[src/rtl/sync_ff2.sv]
// Two-flop synchronizer for one asynchronous bit into the clk domain.
// Both stages clear on synchronous active-low reset.
module sync_ff2 (
  input  logic clk,
  input  logic rst_n,
  input  logic d_in,
  output logic q_out
);

  logic s1_q;
  logic s1_d;
  logic s2_q;
  logic s2_d;

  always_comb begin
    s1_d = d_in;
    s2_d = s1_q;
  end

  always_ff @(posedge clk) begin
    if (!rst_n) begin
      s1_q <= 1'b0;
      s2_q <= 1'b0;
    end else begin
      s1_q <= s1_d;
      s2_q <= s2_d;
    end
  end

  assign q_out = s2_q;

endmodule

[src/rtl/ringosc_entropy_sampler.sv]
// Samples a free-running ring oscillator, debiases it with a von Neumann extractor
// and packs the bits into WIDTH-bit words behind a sticky repetition-count health test.
module ringosc_entropy_sampler #(
  parameter int WIDTH        = 8,
  parameter int SAMPLE_DIV   = 4,
  parameter int REPEAT_LIMIT = 32
) (
  input  logic             clk,
  input  logic             rst_n,
  input  logic             osc_in,
  output logic [WIDTH-1:0] out_data,
  output logic             out_valid,
  input  logic             out_ready,
  output logic             fault
);

  localparam int DIV_W = (SAMPLE_DIV > 1) ? $clog2(SAMPLE_DIV) : 1;
  localparam int REP_W = $clog2(REPEAT_LIMIT + 1);
  localparam int BC_W  = $clog2(WIDTH + 1);
  localparam logic [DIV_W-1:0] DIV_LAST = DIV_W'(SAMPLE_DIV - 1);
  localparam logic [REP_W-1:0] REP_MAX  = REP_W'(REPEAT_LIMIT);
  localparam logic [BC_W-1:0]  BC_FULL  = BC_W'(WIDTH);

  logic             sample_s;
  logic             strobe_s;
  logic             bit_vld_s;
  logic             full_s;
  logic             load_s;
  logic [DIV_W-1:0] div_q, div_d;
  logic             last_q, last_d;
  logic             have_last_q, have_last_d;
  logic [REP_W-1:0] rep_q, rep_d;
  logic             fault_q, fault_d;
  logic             pair_q, pair_d;
  logic             a_q, a_d;
  logic [WIDTH-1:0] shreg_q, shreg_d;
  logic [BC_W-1:0]  bcnt_q, bcnt_d;
  logic [WIDTH-1:0] out_data_q, out_data_d;
  logic             out_valid_q, out_valid_d;

  sync_ff2 u_sync (
    .clk  (clk),
    .rst_n(rst_n),
    .d_in (osc_in),
    .q_out(sample_s)
  );

  always_comb begin
    div_d       = div_q;
    last_d      = last_q;
    have_last_d = have_last_q;
    rep_d       = rep_q;
    fault_d     = fault_q;
    pair_d      = pair_q;
    a_d         = a_q;
    bit_vld_s   = 1'b0;
    shreg_d     = shreg_q;
    bcnt_d      = bcnt_q;
    out_data_d  = out_data_q;
    out_valid_d = out_valid_q;

    strobe_s = (div_q == DIV_LAST);
    if (strobe_s) begin
      div_d = '0;
    end else begin
      div_d = div_q + DIV_W'(1);
    end

    if (strobe_s) begin
      last_d      = sample_s;
      have_last_d = 1'b1;
      if (have_last_q && (sample_s == last_q)) begin
        if (rep_q != REP_MAX) begin
          rep_d = rep_q + REP_W'(1);
        end else begin
          rep_d = rep_q;
        end
      end else begin
        rep_d = REP_W'(1);
      end
      if (rep_d == REP_MAX) begin
        fault_d = 1'b1;
      end else begin
        fault_d = fault_q;
      end
      // Pairs are disjoint: first strobe stores a, second decides.
      pair_d = ~pair_q;
      if (!pair_q) begin
        a_d = sample_s;
      end else begin
        a_d       = a_q;
        bit_vld_s = (a_q != sample_s);
      end
    end else begin
      pair_d = pair_q;
    end

    full_s = (bcnt_q == BC_FULL);
    load_s = full_s && (!out_valid_q || out_ready) && !fault_q;

    if (fault_q) begin
      shreg_d     = '0;
      bcnt_d      = '0;
      out_valid_d = 1'b0;
    end else if (load_s) begin
      out_data_d  = shreg_q;
      out_valid_d = 1'b1;
      shreg_d     = '0;
      bcnt_d      = '0;
    end else begin
      if (out_valid_q && out_ready) begin
        out_valid_d = 1'b0;
      end else begin
        out_valid_d = out_valid_q;
      end
      if (bit_vld_s && !full_s) begin
        shreg_d = {shreg_q[WIDTH-2:0], a_q};
        bcnt_d  = bcnt_q + BC_W'(1);
      end else begin
        shreg_d = shreg_q;
        bcnt_d  = bcnt_q;
      end
    end
  end

  always_ff @(posedge clk) begin
    if (!rst_n) begin
      div_q       <= '0;
      last_q      <= 1'b0;
      have_last_q <= 1'b0;
      rep_q       <= '0;
      fault_q     <= 1'b0;
      pair_q      <= 1'b0;
      a_q         <= 1'b0;
      shreg_q     <= '0;
      bcnt_q      <= '0;
      out_data_q  <= '0;
      out_valid_q <= 1'b0;
    end else begin
      div_q       <= div_d;
      last_q      <= last_d;
      have_last_q <= have_last_d;
      rep_q       <= rep_d;
      fault_q     <= fault_d;
      pair_q      <= pair_d;
      a_q         <= a_d;
      shreg_q     <= shreg_d;
      bcnt_q      <= bcnt_d;
      out_data_q  <= out_data_d;
      out_valid_q <= out_valid_d;
    end
  end

  assign out_data  = out_data_q;
  assign out_valid = out_valid_q;
  assign fault     = fault_q;

endmodule

[config.mk]
export PLATFORM = asap7
export DESIGN_NAME = ringosc_entropy_sampler
export DESIGN_NICKNAME = d
export VERILOG_FILES = /design/src/rtl/sync_ff2.sv /design/src/rtl/ringosc_entropy_sampler.sv
export SDC_FILE = /design/constraint.sdc
export NUM_CORES = 1
export LEC_CHECK = 0
export ABC_AREA = 0
export CORE_MARGIN = 3
export CORE_UTILIZATION = 30
export CORNER = TC
export DETAILED_ROUTE_END_ITERATION = 6
export DONT_BUFFER_PORTS = 1
export GPL_ROUTABILITY_DRIVEN = 0
export HOLD_SLACK_MARGIN = 12.0
export MAX_ROUTING_LAYER = M5
export PLACE_DENSITY = 0.57
export SLEW_MARGIN = 10
export SYNTH_ARGS = -nofsm -noshare
export SYNTH_HDL_FRONTEND = slang
export SYNTH_HIERARCHICAL = 1
export SYNTH_MINIMUM_KEEP_SIZE = 0
export SYNTH_SLANG_ARGS = --single-unit
[constraint.sdc]
# times in ps, capacitances in fF
create_clock -name clk -period 230 [get_ports clk]
set_clock_uncertainty 15 [all_clocks]
set_input_delay 34.5 -clock clk [delete_from_list [all_inputs] [get_ports clk]]
set_output_delay 34.5 -clock clk [all_outputs]
set_load 2 [all_outputs]
==> results_dict.tcl, run 1 <==
set metrics [dict create \
    hp-class "input pin to flip-flop" \
    rows 33 \
    antenna_cells 0 \
    finalCritPeriodShare_pct 98.41 \
    grt_pass1_wl_um 698 \
    critPathMaxStageDelay_ps 67 \
    clockPowerShare_pct 40.1 \
    die_area_um2 232.6 \
    netlist_instances 180 \
    syn_avg_cell_area_um2 0.1426 \
    dpl.hpwl_um 307.5 \
    start_util_pct 31.39 \
    powerDensity_nw_per_um2 12230 \
    route.detailed.drc 0 \
    maxCapViolations 0 \
    slew_headroom_pct 73.38 \
    switching_share_pct 23.52 \
    path_clk_slew_ps 37 \
    cts_tree "done" \
    die_height_um 15.25 \
    final_cell_mix "DFFHQNx1 (36), BUFx3 (22), INVx1 (19)" \
    worstSetupStartpointType "flip-flop" \
    layout-area-overhead-vs-synth_pct 21.35 \
    tightest_slew_ps 85.17 \
    drive_gt1_share_pct 41.51 \
    status "complete, no violations" \
    cts_buffers 5 \
    nets 215 \
    crit_chain "OR3x2 -> NAND2x1 -> AND5x1 -> AO32x1" \
    finalMaxSlewViolations 0 \
    num_vias 1609 \
    synthDistinctLibCells 32 \
    wl_per_cell_um 1.543 \
    clock-sinks 36 \
    numPortBuffers 0 \
    cts_buffer_depth 2 \
    intPower_mw 0.2913 \
    path_class "flip-flop to flip-flop" \
    fin_ws_ps 3.654 \
    grt.overflow.total 0 \
    fp.coreArea_um2 81.79 \
    end_kind "flip-flop" \
    yosys_warnings 33 \
    critPathSlowestCell "DFFHQNx1" \
    routed_via_density 5.788 \
    syn-cell-area_um2 25.68 \
    synth_fp_nets 184 \
    layout_commonest_cell "DFFHQNx1" \
    ioPinCount 14 \
    critPathArrivalTime_ps 256 \
    ys_seq_elements 36 \
    rsz0062_at_grt "true" \
    power_frac_comb_pct 9.4 \
    setup_violations 0 \
    p_leak_nw 30.52 \
    crit_fanout 6 \
    dr.pass1.iters 2 \
    ys_seq_area_share_pct 40.89 \
    clock_latency_ps 53 \
    cts-root-buf "BUFx2" \
    drt_iter0_markers 19 \
    finalPower_mw 0.3809 \
    p_switching_mw 0.08958 \
    grt.total_usage_pct 3.022 \
    grt_max_degree 25 \
    min_period_ps 226.3 \
    htreeDepth 2 \
    critical_path_required_ps 259 \
    fillers 375 \
    fp.dieW_um 15.25 \
    vdd_drop_max_mv 4.128 \
    grt_pass1_vias 1462 \
    fmax_mhz 4418 \
    routed_wirelength_um 429 \
    seq_power_share_pct 50.4 \
    drtAntennaViolNets 0 \
    hold_viol_final 0 \
    place_ws_ps 5.313 \
]
## Yosys cell counts (all sizes together)
| master | n | share of area (%) |
|---|---|---|
| AND4 | 2 | 0.80 |
| AND2 | 6 | 2.7 |
| AND3 | 16 | 5.5 |
| AND5 | 2 | 1.6 |
| AOI21 | 3 | 1.4 |
| BUF | 11 | 3.9 |
| INV | 21 | 3.6 |
| OA211 | 14 | 6.4 |
| NAND2 | 17 | 5.8 |
| AO21 | 4 | 1.4 |
| XOR2 | 3 | 1.9 |
| AOI211 | 9 | 6.1 |
| OR4 | 2 | 0.85 |
| AO32 | 2 | 0.91 |
| NOR3 | 2 | 1.2 |
| OR5 | 1 | 0.45 |
| XNOR2 | 4 | 2.6 |
| OR3 | 5 | 1.7 |
| OR2 | 2 | 0.68 |
| AO31 | 4 | 3.6 |
| OAI21 | 2 | 0.91 |
| DFFHQN | 36 | 41 |
| NOR2 | 8 | 2.7 |
| OA21 | 2 | 0.80 |
| OA31 | 2 | 1.7 |
## logic make-up after synthesis
logic type | Yosys count | share of synthesized area (%)
AO/OA/AOI/OAI | 42 | 23.17
XOR/XNOR | 7 | 4.429
buffers and inverters | 32 | 7.496
flip-flops | 36 | 40.89
AND/OR/NAND/NOR | 63 | 24.02
## final cells by class
type,count,area (um^2),share of cell area (%)
Clock buffer,7,1.006,3.229
Tap cell,66,1.925,6.177
Timing Repair Buffer,35,3.164,10.15
Multi-Input combinational cell,112,13.54,43.47
Inverter,21,0.9477,3.042
Sequential cell,36,10.50,33.69
Clock inverter,1,0.07290,0.2340
## final timing paths
kind	from	slack, ps	cells after the start	endpoint
max	rep_q[1]$_SDFFE_PN0P_	4	4	fault$_SDFFE_PN0P_
min	out_ready	19	4	bcnt_q[3]$_SDFFE_PP0P_
max reg2reg	rep_q[1]$_SDFFE_PN0P_	4	4	fault$_SDFFE_PN0P_
min reg2reg	shreg_q[7]$_SDFFE_PP0P_	45	1	shreg_q[7]$_SDFFE_PP0P_
## power by group through the flow
stage | Clock, mW | Sequential, mW | Combinational (mW)
after floorplan | 0 | 0.202 | 0.0247
final | 0.153 | 0.192 | 0.0359
after global placement | 0 | 0.201 | 0.0298
after detailed placement | 0 | 0.201 | 0.0298
after CTS | 0.155 | 0.192 | 0.0345
after global routing | 0.161 | 0.192 | 0.0377
## registers in the layout (all words and copies together), names as in the netlist
name and count:
pair_q 1, fault 1, u_sync/s1_q 1, last_q 1, out_data 8, rep_q 6
have_last_q 1, u_sync/q_out 1, div_q 2, a_q 1, out_valid 1, bcnt_q 4
shreg_q 8
## repair_timing
item,4_1_cts,5_1_grt
gates resized for setup,0,6
hold endpoints to repair,35,1
hold buffers,8,1
pin swaps,0,1
setup buffers,1,4
endpoints found under the setup margin,6,18
## critical path, delay by kind of cell (launching register included)
kind | cells | cell delay, ps
and+or+nand+nor | 3 | 110
DFF | 1 | 67
AOI/OAI and AO/OA | 1 | 25
## layer usage
metal / wire (um) / global-route usage [%] / part of all wire (%)
M2: 191 / 5.307 / 45
M3: 182 / 3.980 / 42
M4: 38 / 1.107 / 8.9
M5: 17 / 1.021 / 4.0
M6: 0 / - / 0
M7: 0 / - / 0
## metrics by stage
| step | instance area (um^2) | TNS (ps) | util, % | std cells | hold WS (ps) |
|---|---|---|---|---|---|
| 6_report | 31.16 | 0 | 38.09 | 278 | 18.99 |
| 2_1_floorplan | 25.88 | -6.671 | - | 180 | 24.24 |
| 4_1_cts | 30.38 | 0 | 37.15 | 273 | 12.35 |
| 3_5_place_dp | 28.64 | 0 | 35.01 | 256 | 25.41 |
| 5_1_grt | 31.16 | -12.14 | 38.09 | 278 | 16.45 |
| 3_3_place_gp | 28.64 | 0 | 35.01 | 256 | 25.32 |
No activity file was read; power rests on OpenSTA's default activity.
==> run 2: changes to the inputs <==
--- a/config.mk
+++ b/config.mk
@@ -6,6 +6,7 @@
 export NUM_CORES = 1
 export LEC_CHECK = 0
 export ABC_AREA = 0
+export CORE_ASPECT_RATIO = 1.75
 export CORE_MARGIN = 3
 export CORE_UTILIZATION = 30
 export CORNER = TC
@@ -15,6 +16,7 @@
 export HOLD_SLACK_MARGIN = 12.0
 export MAX_ROUTING_LAYER = M5
 export PLACE_DENSITY = 0.57
+export REMOVE_ABC_BUFFERS = 1
 export SLEW_MARGIN = 10
 export SYNTH_ARGS = -nofsm -noshare
 export SYNTH_HDL_FRONTEND = slang
==> run 2 against run 1 <==
Net effect: the run now ends with hold timing, setup timing unresolved; flip-flop and latch count stayed put; first-iteration DRC count is 84% higher; die area is 1.9% higher; utilization is 2.3 points higher; sequential power hardly changed; clock power is 25% lower; hold slack worse by 52 ps; sequential share of layout area is 2.3 points lower; worst setup slack worse by 6.3 ps; maximum frequency is 2.7% lower; largest power group unchanged.
==> results_dict.tcl, run 2 (synthesis results as in run 1) <==
set metrics [dict create \
    status "finished, violations left" \
    violations "hold timing, setup timing" \
    cp_num_buf_inv 1 \
    wl_m2_um 162 \
    finalCritPeriodShare_pct 101.2 \
    critPathSlowestCell "DFFHQNx1" \
    rsz0062_at_grt "true" \
    grt.overflow.total 0 \
    finalNonFillerCells 326 \
    maxCapViolations 0 \
    antenna_cells 0 \
    setup_violations 2 \
    stdcell_area_um2 33.39 \
    min_from "rst_n" \
    clock_latency_ps 55 \
    htreeDepth 2 \
    grt_max_degree 25 \
    placed_cell_area_um2 29.93 \
    layout_commonest_cell "DFFHQNx1" \
    fin_ws_ps -2.681 \
    m3_length_um 278 \
    clock-sinks 36 \
    fp.dieW_um 12.99 \
    fmax_mhz 4298 \
    slew_headroom_pct 82.40 \
    critPathMaxStageDelay_ps 60 \
    nets 241 \
    crit_start "rep_q[2]$_SDFFE_PN0P_" \
    die_area_um2 237.0 \
    critical_path_required_ps 265 \
    route.detailed.drc 0 \
    reg2reg_from "rep_q[2]$_SDFFE_PN0P_" \
    cp_top_family "flip-flops" \
    end_kind "flip-flop" \
    place_inst 285 \
    dr_wl_m4_um 38 \
    routed_wirelength_um 491 \
    drtAntennaViolNets 0 \
    post-route-util_pct 40.35 \
    powerDensity_nw_per_um2 10520 \
    finalPower_mw 0.3513 \
    drt_iter0_markers 35 \
    path_class "flip-flop to flip-flop" \
    worstSetupStartpointType "flip-flop" \
    grt.total_usage_pct 3.193 \
    ioPinCount 14 \
    critPathArrivalTime_ps 268 \
    fillers 427 \
    fp.coreArea_um2 82.76 \
    rows 44 \
    path_clk_slew_ps 22 \
    cts_buffers 5 \
    min_period_ps 232.7 \
    ctsHoldBuffers 24 \
    numPortBuffers 0 \
    hp-class "input pin to flip-flop" \
    tightest_slew_ps 56.32 \
    final_cell_mix "DFFHQNx1 (36), BUFx3 (32), BUFx2 (25)" \
    vdd_drop_max_mv 2.697 \
    num_vias 1773 \
    grt_pass1_vias 1669 \
    cts_buffer_depth 2 \
    p_leak_nw 32.65 \
    wl_per_cell_um 1.506 \
    layout-area-overhead-vs-synth_pct 30.04 \
    crit_fanout 3 \
    crit_chain "BUFx3 -> OR5x1 -> XNOR2x1 -> AO21x1 -> OA211x2" \
    grt_pass1_wl_um 739 \
    start_util_pct 31.02 \
    dr.pass1.iters 2 \
    dpl.hpwl_um 351.3 \
    die_height_um 18.24 \
    cts-root-buf "BUFx4" \
    whs_ps -33.05 \
    hold_viol_final 15 \
    drive_gt1_share_pct 45.80 \
    finalMaxSlewViolations 0 \
    routed_via_density 5.439 \
    cts_tree "done" \
]
-- run 2: changes by cell type in the layout (fill, tap and decap cells not counted), moves of 2 or more --
cell / delta
BUFx4f: +2
BUFx3: +10
NOR2x1: +2
NOR2x2: -2
BUFx2: +11
BUFx4: +5
-- run 2: worst paths after layout --
path	end	slack, ps	depth (start not counted)
worst max-delay path	rep_q[5]$_SDFFE_PN0P_	-3	5
worst min-delay path	rep_q[2]$_SDFFE_PN0P_	-33	1
worst max register to register	rep_q[5]$_SDFFE_PN0P_	-3	5
worst min register to register	shreg_q[7]$_SDFFE_PP0P_	46	1
-- run 2: worst register-to-register path, delay by kind of cell (launching register included) --
family / cells / stage delay, ps
AND/OR/NAND/NOR: 1 / 47
flip-flops: 1 / 60
buffers and inverters: 1 / 27
XOR/XNOR: 1 / 25
AO/OA/AOI/OAI: 2 / 54
-- run 2: what timing repair did --
action                                 in CTS  in global routing
pin swaps                                   4                  1
setup buffers                               3                  5
gates cloned                                0                  1
gates resized for setup                     0                  4
endpoints found under the hold margin      28                 17
setup endpoints to repair                  17                 21
-- run 2: metrics by stage --
| step | setup TNS [ps] | setup WS (ps) |
|---|---|---|
| 2_1_floorplan | -177.7 | -33.16 |
| 3_3_place_gp | -32.70 | -4.317 |
| 3_5_place_dp | -62.01 | -7.769 |
| 4_1_cts | -7.108 | -2.978 |
| 5_1_grt | -35.84 | -9.910 |
| 6_report | -3.248 | -2.681 |
-- run 2: final cells by class --
class,instances,area (um^2),area share (%)
multi-input cells,113,13.44,40.26
flip-flops and latches,36,10.50,31.44
repair buffers,60,5.176,15.50
well taps,88,2.566,7.686
inverters,21,0.9331,2.795
clock buffers,8,0.7727,2.314
-- run 2: report_power, final --
part	internal, mW	switching, mW
Combinational	0.0248	0.0184
Clock	0.0557	0.0596
Sequential	0.190	0.00313
Total	0.270	0.0811
-- run 2: layer usage --
layer | GRT usage (%) | vias up | part of all wire [%]
M1 | - | 738 | -
M2 | 3.889 | 964 | 33
M3 | 5.860 | 61 | 57
M4 | 1.323 | 10 | 7.7
M5 | 0.6819 | 0 | 2.2
M6 | - | 0 | 0
M7 | - | - | 0
==> run 3: changes to the inputs <==
--- a/config.mk
+++ b/config.mk
@@ -13,6 +13,7 @@
 export DETAILED_ROUTE_END_ITERATION = 6
 export DONT_BUFFER_PORTS = 1
 export GPL_ROUTABILITY_DRIVEN = 0
+export GPL_TIMING_DRIVEN = 0
 export HOLD_SLACK_MARGIN = 12.0
 export MAX_ROUTING_LAYER = M5
 export PLACE_DENSITY = 0.57
==> run 3 against run 2 <==
Net effect: the run ends with hold timing unresolved; sequential share of layout area is 0.43 points lower; global-route usage is 0.072 points higher; register-to-register slack better by 4 ps; hold slack worse by 3.1 ps; flip-flop and latch count stayed put; cell count is 0.31% higher; sequential power hardly changed; non-clock buffer count stayed put; largest power group unchanged.
==> results_dict.tcl, run 3 (synthesis results as in run 1) <==
set metrics [dict create \
    whs_ps -36.11 \
    ioPinCount 14 \
    clock-sinks 36 \
    routed_wirelength_um 487 \
    cts_buffer_depth 2 \
    grt_pass1_vias 1722 \
    critPathMaxStageDelay_ps 63 \
    stdcell_area_um2 34.09 \
    route.detailed.drc 0 \
    crit_chain "BUFx6f -> OR3x1 -> AO31x2 -> OR4x2 -> AND3x1" \
    crit_fanout 4 \
    placed_cell_area_um2 27.25 \
    finalMaxSlewViolations 0 \
    setup_violations 0 \
    wl_per_cell_um 1.489 \
    cts-root-buf "BUFx4" \
    p_leak_nw 33.81 \
    rsz0062_at_grt "true" \
    finalCritPeriodShare_pct 99.39 \
    clock_latency_ps 55 \
    m3_length_um 264 \
    fp.dieW_um 12.99 \
    violations "hold timing" \
    fillers 418 \
    htreeDepth 2 \
    grt_max_degree 25 \
    antenna_cells 0 \
    place_ws_ps -54.10 \
    tightest_slew_ps 58.42 \
    fin_ws_ps 1.394 \
    place_inst 257 \
    start_util_pct 31.02 \
    nets 242 \
    dr_wl_m4_um 34 \
    drt_iter0_markers 36 \
    dr.pass1.iters 2 \
    slew_headroom_pct 81.74 \
    cts_buffers 5 \
    vdd_drop_max_mv 2.638 \
    layout-area-overhead-vs-synth_pct 32.77 \
    grt_pass1_wl_um 778 \
    powerDensity_nw_per_um2 10280 \
    status "finished, violations left" \
    end_kind "flip-flop" \
    die_area_um2 237.0 \
    drive_gt1_share_pct 51.88 \
    finalNonFillerCells 327 \
    wl_m2_um 174 \
    path_class "flip-flop to flip-flop" \
    critical_path_required_ps 267 \
    setup_tns_ps 0 \
    critPathSlowestCell "DFFHQNx1" \
    hp-class "input pin to flip-flop" \
    die_height_um 18.24 \
    fmax_mhz 4374 \
    routed_via_density 5.349 \
    num_vias 1749 \
    cts_tree "done" \
    drtAntennaViolNets 0 \
    min_period_ps 228.6 \
    finalPower_mw 0.3505 \
    ctsHoldBuffers 25 \
    critPathArrivalTime_ps 266 \
    worstSetupStartpointType "flip-flop" \
    grt.overflow.total 0 \
    final_cell_mix "DFFHQNx1 (31), BUFx3 (31), BUFx2 (27)" \
    hold_viol_final 15 \
    path_clk_slew_ps 21 \
    maxCapViolations 0 \
    grt.total_usage_pct 3.265 \
    dpl.hpwl_um 300.6 \
    fp.coreArea_um2 82.76 \
    numPortBuffers 0 \
    rows 44 \
]
[run 3: worst max-delay path: cells and delay by family, from the launching register on]
| family | cells | cell delay, ps |
|---|---|---|
| simple gates | 3 | 92 |
| flops | 1 | 63 |
| compound gates | 1 | 29 |
| buf+inv | 1 | 26 |
[run 3: path summary, 6_finish.rpt]
path	start	to	slack, ps	cells after the start
max	div_q[1]$_SDFF_PP0_	bcnt_q[1]$_SDFFE_PP0P_	1	5
max reg2reg	div_q[1]$_SDFF_PP0_	bcnt_q[1]$_SDFFE_PP0P_	1	5
min reg2reg	shreg_q[7]$_SDFFE_PP0P_	shreg_q[7]$_SDFFE_PP0P_	46	1
min	rst_n	rep_q[3]$_SDFFE_PN0P_	-36	1
[run 3: repair_timing]
action	CTS	global route
setup buffers	19	16
gates resized for setup	13	3
pin swaps	6	10
endpoints found under the setup margin	25	20
gates cloned	2	0
hold endpoints to repair	35	17
[run 3: report_power, final]
group,switching [mW],internal (mW)
Combinational,0.0175,0.0232
Clock,0.0599,0.0557
Sequential,0.00426,0.190
[run 3: area by class of cell]
type	instances	area, um^2	area share [%]
Sequential cell	36	10.57	31.01
Inverter	21	0.9769	2.866
Multi-Input combinational cell	114	14.08	41.32
Tap cell	88	2.566	7.528
Timing Repair Buffer	60	5.118	15.01
Clock buffer	8	0.7727	2.267
[run 3: stage by stage]
stage | hold slack [ps] | util (%)
6_report | -36.11 | 41.19
5_1_grt | -36.95 | 41.19
4_1_cts | -36.11 | 39.08
3_5_place_dp | 25.42 | 32.93
3_3_place_gp | 25.36 | 32.93
2_1_floorplan | 21.35 | -
[run 3: layer usage]
metal	track usage (%)	vias up	share of wire (%)
M1	-	743	-
M2	4.374	943	36
M3	5.708	54	54
M4	1.103	9	7.0
M5	0.8694	0	2.9
M6	-	0	0
M7	-	-	0
